===== src/rtl/register_file_16x16.sv =====
// 16 x 16-bit general-purpose register file: two combinational read ports (Rs, Rt)
// and one synchronous write port (Rd). Synchronous active-low reset clears every register.
module register_file_16x16 (
  input  logic        clk,
  input  logic        rst,
  input  logic [3:0]  Rs,
  input  logic [3:0]  Rt,
  input  logic [3:0]  Rd,
  input  logic [15:0] RW,
  input  logic        wr,
  output logic [15:0] Rout1,
  output logic [15:0] Rout2
);

  localparam int unsigned DATA_W = 16;
  localparam int unsigned ADDR_W = 4;
  localparam int unsigned NREGS  = 16;

  logic [DATA_W-1:0] r_regs [NREGS];
  logic [NREGS-1:0]  w_wr_sel;
  logic [ADDR_W-1:0] w_rd_addr;

  assign w_rd_addr = Rd;

  // One-hot write select; all zeros when the write port is idle.
  always_comb begin
    w_wr_sel = '0;
    if (wr) begin
      w_wr_sel[w_rd_addr] = 1'b1;
    end
  end

  // Reset takes priority over a write presented on the same edge.
  for (genvar g = 0; g < NREGS; g++) begin : g_reg
    always_ff @(posedge clk) begin
      if (!rst) begin
        r_regs[g] <= '0;
      end else if (w_wr_sel[g]) begin
        r_regs[g] <= RW;
      end
    end
  end

  // No write-to-read bypass: reads show the stored value until the capturing edge.
  assign Rout1 = r_regs[Rs];
  assign Rout2 = r_regs[Rt];

endmodule


===== config.mk =====
export PLATFORM = asap7
export DESIGN_NAME = register_file_16x16
export DESIGN_NICKNAME = d
export VERILOG_FILES = /design/src/rtl/register_file_16x16.sv
export SDC_FILE = /design/constraint.sdc
export NUM_CORES = 1
export LEC_CHECK = 0
export BUFFER_PORTS_ARGS = -buffer_cell BUFx4_ASAP7_75t_R
export CAP_MARGIN = 20
export CORE_ASPECT_RATIO = 0.9
export CORE_MARGIN = 0.75
export CORE_UTILIZATION = 40
export CORNER = BC
export DETAILED_ROUTE_END_ITERATION = 6
export SLEW_MARGIN = 10
export SYNTH_ARGS = -nofsm -noshare
export SYNTH_HDL_FRONTEND = slang
export SYNTH_SLANG_ARGS = --single-unit

===== constraint.sdc =====
# times in ps, capacitances in fF
create_clock -name clk -period 160 [get_ports clk]
set_clock_uncertainty 10 [all_clocks]
set_input_delay 8 -clock clk [delete_from_list [all_inputs] [get_ports clk]]
set_output_delay 8 -clock clk [all_outputs]
set_load 2 [all_outputs]

==> results of run 1 <==
==> layer usage <==
| layer | track usage, % | up-vias |
|---|---|---|
| M3 | 25.7 | 1245 |
| M7 | 0 | - |
| M6 | 0 | 0 |
| M2 | 28.8 | 9283 |
| M5 | 1.31 | 0 |
| M1 | - | 5959 |
| M4 | 3.00 | 110 |
==> power groups by stage <==
| stage | Sequential [W] | Combinational (W) | Clock (W) |
|---|---|---|---|
| floorplan | 0.00256 | 0.000698 | 0 |
| CTS | 0.00248 | 0.00102 | 0.00192 |
| global placement | 0.00256 | 0.000946 | 0 |
| detailed placement | 0.00256 | 0.000946 | 0 |
| global route | 0.00248 | 0.00106 | 0.00198 |
| finish | 0.00248 | 0.00103 | 0.00191 |
==> cell usage after synthesis, drive strengths merged, types with 5 or more instances <==
cell type	n	area [sq um]
OR2	5	0.437
INV	265	11.6
DFFHQN	256	74.6
AO22	256	33.6
OA33	64	9.33
OA21	16	1.63
AND3	16	1.40
OA211	256	29.9
NAND2	263	23.0
BUF	145	14.4
AND2	34	4.84
==> layout make-up <==
class                   instances  share of cell area (%)
multi-input cells             919                    45.3
clock buffers                  23                    2.53
repair buffers                270                    12.8
well taps                     158                    1.99
flip-flops and latches        256                    32.2
inverters                     265                    5.00
clock inverters                 2                   0.170
==> cells by family (layout without fill, tap and decap cells) <==
| logic type | count (synthesis) | in the layout |
|---|---|---|
| buf+inv | 410 | 560 |
| simple gates | 327 | 327 |
| flops | 256 | 256 |
| compound gates | 592 | 592 |
==> stage by stage <==
stage	setup slack, ps	cells	setup TNS (ps)	utilization (%)
after CTS	-67.4	1890	-2059	45.5
final	-65.2	1893	-1943	45.5
after global routing	-71.4	1893	-2100	45.5
after global placement	-26.3	1785	-770	42.8
after detailed placement	-28.9	1785	-807	42.8
after floorplan	13.3	1585	0	-
==> worst min path at each step <==
stage | start | end | slack (ps)
floorplan | RW[0] | r_regs[0][0] | 0.6
global placement | RW[6] | r_regs[4][6] | 27
detailed placement | RW[6] | r_regs[4][6] | 27
CTS | RW[6] | r_regs[2][6] | 0.3
global route | RW[5] | r_regs[9][5] | 2
finish | RW[8] | r_regs[2][8] | 2
==> critical path, stage by stage (launching register included) <==
cell      delay, ps
DFFHQNx1         46
NAND2x1           8
OA211x2          26
OA33x2           32
AND2x4           17
BUFx6f           12
==> timing repair <==
action                                  in CTS  in global routing
pin swaps                                  137                109
hold endpoints to repair                   256                  0
gates resized for setup                     64                  0
endpoints found under the setup margin      32                 32
hold buffers                                73                  0
setup buffers                                7                  3
==> flow_metrics.tcl, run 1 <==
set metrics [dict create \
    reg.largest.list "r_regs x256" \
    initial_core_util_pct 40.4 \
    portBuffers 62 \
    synth-simple-area-share_pct 14.8 \
    clkSlewWorstSetupHoldPaths_ps 16 \
    p_sw_share_pct 26.0 \
    p_int_w 0.00401 \
    min_path_cells 5 \
    drt-vias-per-instance 8.77 \
    yosysWarnings 1 \
    cts_tree "built" \
    synth_ff_type "DFFHQNx1" \
    synth_nets 1616 \
    grt_overflow 0 \
    max_freq_mhz 4440 \
    grt_setup_unrepaired "true" \
    setup_ws_ps -65.2 \
    cts_buffers 15 \
    cap_violations 0 \
    core_sq_um 509 \
    min_period_ps 225 \
    r2r_start "r_regs[3][2]" \
    slew_violations 0 \
    ant_nets 0 \
    clk_latency_ps 64 \
    gp_congestion 0.586 \
    switchingPower_w 0.00141 \
    irDropWorstVdd_mv 8.63 \
    reg2reg_slack_ps 47 \
    p_comb_share_pct 19.0 \
    ys_async_sr_fraction_pct 0 \
    die_x_um 25.4 \
    end_kind "output port" \
    grt_max_degree 35 \
    finalSetupViolCount 32 \
    m3_length_um 3020 \
    drtIter0Drc 546 \
    seq_area_sq_um 74.6 \
    endpoint "Rout1[11]" \
    drcViolationCount 0 \
    multi_input_area_sq_um 105 \
    hold_path_class "primary input to register" \
    grt_pass1_vias 13992 \
    clkPwrFrac_pct 35.2 \
    dieHeight_um 23.0 \
    fillers 2499 \
    hold_viol 0 \
    startpoint_type "register" \
    diodes 0 \
    yosys.area_share.xor_xnor_pct 0 \
    rr_endpoint "r_regs[3][2]" \
    p_total_w 0.00542 \
    top_level_ports 63 \
    vias 16597 \
    grt_pass1_wl_um 8620 \
    fin_nets 1758 \
    ys_ff_latch 256 \
    syn_inst 1585 \
    htree_levels 1 \
    critPathArrivalTime_ps 207 \
    power_density_nw_per_um2 23400 \
    failed_checks "negative setup slack" \
    m2Wirelength_um 2240 \
    netlist_area_sq_um 206 \
    synth_compound_area_share_pct 36.2 \
    fin_area_sq_um 232 \
    crit_path_max_fanout 3 \
    maxSlewHeadroom_pct 77.4 \
    synth_area_per_cell_sq_um 0.130 \
    first_pass_iters 4 \
    drt-total-wl_um 6100 \
    critical_path.startpoint "r_regs[15][11]" \
    pwr-share-seq_pct 45.8 \
    m4WireLength_um 730 \
    period_share_pct 141 \
    rows 79 \
    holdWs_ps 1.80 \
    crit_required_ps 142 \
    synthAdderAreaFrac_pct 0 \
    worst_pin_slew_ps 72.2 \
    final_common_cell "INVx1" \
    rr_worst_depth 4 \
    path_class "register to output port" \
    cts.root.buffer_cell "BUFx8" \
    ys_types 18 \
    clockBufferDepth 3 \
    grtUsageTotal_pct 12.2 \
    final_layout_size_suffix_gt1_share_pct 38.6 \
    ys_seq_area_share_pct 36.3 \
    area_delta_synth_final_pct 12.7 \
    fp.dieArea_sq_um 584 \
    layout_common_cells "265 x INVx1, 263 x NAND2x1, 256 x AO22x1, 256 x OA211x2, 256 x DFFHQNx1" \
    postPlaceCellArea_sq_um 218 \
    highest_layer "M5" \
    synth_comb_area_leader "compound AO/OA/AOI/OAI gates" \
    status "finished with violations" \
    wire_per_inst_um 3.22 \
    largest_reg_flops 256 \
    leakagePower_nw 153 \
    top_register "r_regs" \
    place_hpwl_um 4080 \
    cts.sinks 256 \
]
Power figures use the tool's default switching activity.
==> inputs of run 2 (changes only) <==
GPL_TIMING_DRIVEN = 0   (was not set)
==> run 2 against run 1 <==
Against the previous run: the flow still finishes with violations (negative setup slack); cell area grew 0.46%; power grew 3.2%; clock-buffer cell count grew 2; critical endpoint is now Rout2[3].
==> flow_metrics.tcl, run 2 (synthesized netlist as in run 1, its figures left out) <==
set metrics [dict create \
    first_pass_iters 4 \
    maxSlewHeadroom_pct 79.7 \
    postPlaceCellArea_sq_um 216 \
    rows 79 \
    grt_pass1_vias 14659 \
    final_layout_size_suffix_gt1_share_pct 40.4 \
    final_common_cell "INVx1" \
    cts_tree "built" \
    finalSetupViolCount 32 \
    cts_buffers 16 \
    tns_ps -2101 \
    power_density_nw_per_um2 24000 \
    gp_congestion 0.650 \
    drt-vias-per-instance 8.97 \
    drcViolationCount 0 \
    fin_util_pct 45.7 \
    wire_per_inst_um 3.60 \
    fin_nets 1806 \
    htree_levels 1 \
    grt_max_degree 24 \
    grt_overflow 0 \
    path_class "register to output port" \
    crit_required_ps 142 \
    m2Wirelength_um 2640 \
    dieHeight_um 23.0 \
    die_x_um 25.4 \
    slew_violations 0 \
    hold_path_class "primary input to register" \
    cts.root.buffer_cell "BUFx8" \
    end_kind "output port" \
    diodes 0 \
    status "finished with violations" \
    place_hpwl_um 5130 \
    cap_violations 0 \
    leakagePower_nw 150 \
    failed_checks "negative setup slack" \
    largest_reg_flops 256 \
    portBuffers 58 \
    instances_no_fill 1942 \
    min_period_ps 230 \
    clockBufferDepth 3 \
    m4WireLength_um 966 \
    vias 17426 \
    top_register "r_regs" \
    fp.dieArea_sq_um 584 \
    m3_length_um 3200 \
    drtIter0Drc 492 \
    clk_latency_ps 67 \
    period_share_pct 144 \
    worst_pin_slew_ps 65.0 \
    critPathArrivalTime_ps 212 \
    fin_area_sq_um 233 \
    grtUsageTotal_pct 13.9 \
    drt-total-wl_um 6990 \
    grt_pass1_wl_um 9610 \
    clkSlewWorstSetupHoldPaths_ps 14 \
    area_delta_synth_final_pct 13.2 \
    layout_common_cells "265 x INVx1, 263 x NAND2x1, 256 x AO22x1, 256 x OA211x2, 255 x DFFHQNx1" \
    core_sq_um 509 \
    grt_setup_unrepaired "true" \
    max_freq_mhz 4350 \
    p_total_w 0.00559 \
    crit_path_max_fanout 3 \
    irDropWorstVdd_mv 8.39 \
    top_level_ports 63 \
    dp.cells 1801 \
    startpoint_type "register" \
    hold_viol 0 \
    setup_ws_ps -70.1 \
    initial_core_util_pct 40.4 \
    reg.largest.list "r_regs x256" \
    ant_nets 0 \
    cts.sinks 256 \
]
-- run 2: cell types whose count changed in the layout (fill, tap and decap cells not counted), moves of 16 or more --
cell,change
BUFx12f,+16
BUFx3,-32
BUFx2,+140
BUFx6f,-72
-- run 2: per-layer routing --
layer | vias to the layer above | GRT usage [%]
M7 | - | 0
M4 | 167 | 5.21
M6 | 0 | 0
M1 | 6056 | -
M5 | 4 | 2.43
M2 | 9670 | 33.4
M3 | 1529 | 26.8
-- run 2: report_power, final --
group          switching (W)  internal, W
logic               0.000539     0.000533
registers          0.0000227      0.00246
clock network       0.000946      0.00109
total                0.00151      0.00408
-- run 2: metrics by stage --
step                hold slack, ps  setup slack, ps
CTS                          0.173            -72.2
finish                        2.03            -70.1
floorplan                    0.601             13.3
global placement              23.6            -42.1
detailed placement            23.5            -42.2
global route                  2.36            -72.1
-- run 2: worst paths after layout --
check / startpoint / end / slack (ps) / cells after the start
min: Rd[3] / r_regs[3][3] / 2 / 5
max reg2reg: r_regs[3][3] / r_regs[3][3] / 49 / 4
min reg2reg: r_regs[8][15] / r_regs[8][15] / 38 / 2
max: r_regs[3][3] / Rout2[3] / -70 / 5
-- run 2: layout make-up --
cell class                 count  area (sq um)
fill                        2631           276
multi-input combinational    919           105
sequential                   256          74.7
timing repair buffer         172          15.8
buffer                       145          14.4
inverter                     265          11.6
clock buffer                  25          6.25
tap                          158          4.61
clock inverter                 2         0.452
-- run 2: timing repair --
action                                  4_1_cts  5_1_grt
hold buffers                                101        0
resized for setup                            64        1
pin swaps                                   132      103
endpoints found under the setup margin       32       32
setup buffers                                 7        6
hold endpoints to repair                    256        0
-- run 2: worst max-delay path: stages (launching register included) --
cell and delay (ps):
DFFHQNx1 47, NAND2x1 8, OA211x2 28, OA33x2 31, AND2x4 17, BUFx6f 12
==> inputs of run 3 (changes only) <==
CORE_UTILIZATION = 60   (was 40)
PLACE_DENSITY = 0.8   (was not set)
==> run 3 against run 2 <==
Against the previous run: the run still ends with negative setup slack unresolved; sequential share of layout area is 0.26 points lower; register-to-register slack worse by 3 ps; first-iteration DRC count up 11%; maximum frequency shrank 3.6%; power about the same; final cell count grew 1.2%; critical endpoint is now Rout1[8].
==> flow_metrics.tcl, run 3 (synthesized netlist as in run 1, its figures left out) <==
set metrics [dict create \
    status "finished with violations" \
    failed_checks "negative setup slack" \
    end_kind "output port" \
    grt_setup_unrepaired "true" \
    clkSlewWorstSetupHoldPaths_ps 12 \
    leakagePower_nw 152 \
    grt_max_degree 15 \
    min_period_ps 239 \
    rows 64 \
    drtIter0Drc 547 \
    hold_viol 0 \
    die_x_um 21.0 \
    area_delta_synth_final_pct 14.1 \
    vias 17834 \
    path_class "register to output port" \
    grtUsageTotal_pct 19.1 \
    portBuffers 58 \
    dp.cells 1771 \
    startpoint_type "register" \
    fin_nets 1846 \
    dieHeight_um 19.1 \
    period_share_pct 149 \
    top_level_ports 63 \
    ant_nets 0 \
    max_freq_mhz 4190 \
    clk_latency_ps 75 \
    htree_levels 1 \
    initial_core_util_pct 61.0 \
    grt_pass1_vias 15522 \
    hold_path_class "primary input to register" \
    power_density_nw_per_um2 23800 \
    diodes 0 \
    crit_path_max_fanout 3 \
    gp_congestion 0.638 \
    drt-total-wl_um 6490 \
    wire_per_inst_um 3.30 \
    fp.dieArea_sq_um 401 \
    critPathArrivalTime_ps 221 \
    hold_start "wr" \
    p_total_w 0.00559 \
    r2r_start "r_regs[7][1]" \
    drcViolationCount 0 \
    reg.largest.list "r_regs x256" \
    core_sq_um 337 \
    worst_pin_slew_ps 59.4 \
    grt_pass1_wl_um 9200 \
    top_register "r_regs" \
    crit_required_ps 142 \
    slew_violations 0 \
    maxSlewHeadroom_pct 81.4 \
    grt_overflow 0 \
    setup_ws_ps -78.8 \
    final_common_cell "INVx1" \
    largest_reg_flops 256 \
    cts_buffers 30 \
    clockBufferDepth 3 \
    cts.sinks 256 \
    place_hpwl_um 4660 \
    final_layout_size_suffix_gt1_share_pct 42.0 \
    layout_common_cells "265 x INVx1, 263 x NAND2x1, 256 x AO22x1, 256 x OA211x2, 256 x DFFHQNx1" \
    first_pass_iters 4 \
    drt-vias-per-instance 9.08 \
    instances_no_fill 1965 \
    cap_violations 0 \
    cts.root.buffer_cell "BUFx4" \
    critical_path.startpoint "r_regs[15][8]" \
    fin_util_pct 69.7 \
    holdWs_ps 6.01 \
    irDropWorstVdd_mv 8.66 \
    finalSetupViolCount 32 \
    cts_tree "built" \
]
## run 3: cell count changes in the layout (fill, tap and decap cells not counted), sizes merged
| cell | change |
|---|---|
| BUF | +54 |
| CKINVDC | -1 |
## run 3: layout make-up
class                           instances  area [sq um]
Timing Repair Buffer                  198          17.7
Clock inverter                          1         0.102
Inverter                              265          11.6
Sequential cell                       256          74.6
Fill cell                            1693           102
Buffer                                145          14.4
Clock buffer                           53          7.45
Tap cell                              128          3.73
Multi-Input combinational cell        919           105
## run 3: what timing repair did
item,CTS,global route
gates resized for setup,64,0
endpoints found under the setup margin,32,32
setup buffers,7,5
pin swaps,131,122
hold buffers,128,0
endpoints found under the hold margin,256,0
## run 3: worst max-delay path: stages, from the launching register on
cell,delay (ps)
DFFHQNx1,46
NAND2x1,8
OA211x2,27
OA33x2,34
AND2x4,17
BUFx6f,11
## run 3: report_power, final
group	switching, W	total [W]	internal (W)
Clock	0.000903	0.00203	0.00113
Sequential	0.0000230	0.00249	0.00246
Combinational	0.000532	0.00107	0.000541
## run 3: path summary, 6_finish.rpt
| kind | endpoint | slack, ps | cells past startpoint |
|---|---|---|---|
| worst min register to register | r_regs[12][7] | 38 | 2 |
| worst max-delay path | Rout1[8] | -79 | 5 |
| worst min-delay path | r_regs[12][1] | 6 | 5 |
| worst max register to register | r_regs[7][1] | 46 | 4 |
## run 3: stage by stage
stage          area [sq um]  setup TNS [ps]  setup WS (ps)
2_1_floorplan           206               0           13.3
3_3_place_gp            215           -3050          -39.0
3_5_place_dp            215           -3444          -38.8
4_1_cts                 234           -2482          -81.0
5_1_grt                 235           -2607          -84.9
6_report                235           -2409          -78.8
## run 3: routing by layer
layer | vias to the layer above | GRT usage, % | part of all wire (%) | wire (um)
M6 | 0 | 0 | 0.31 | 20
M2 | 9342 | 43.6 | 30 | 1970
M4 | 274 | 9.17 | 21 | 1340
M7 | - | 0 | 0 | 0
M5 | 16 | 4.61 | 4.3 | 276
M3 | 2053 | 36.4 | 44 | 2880
M1 | 6149 | - | - | -
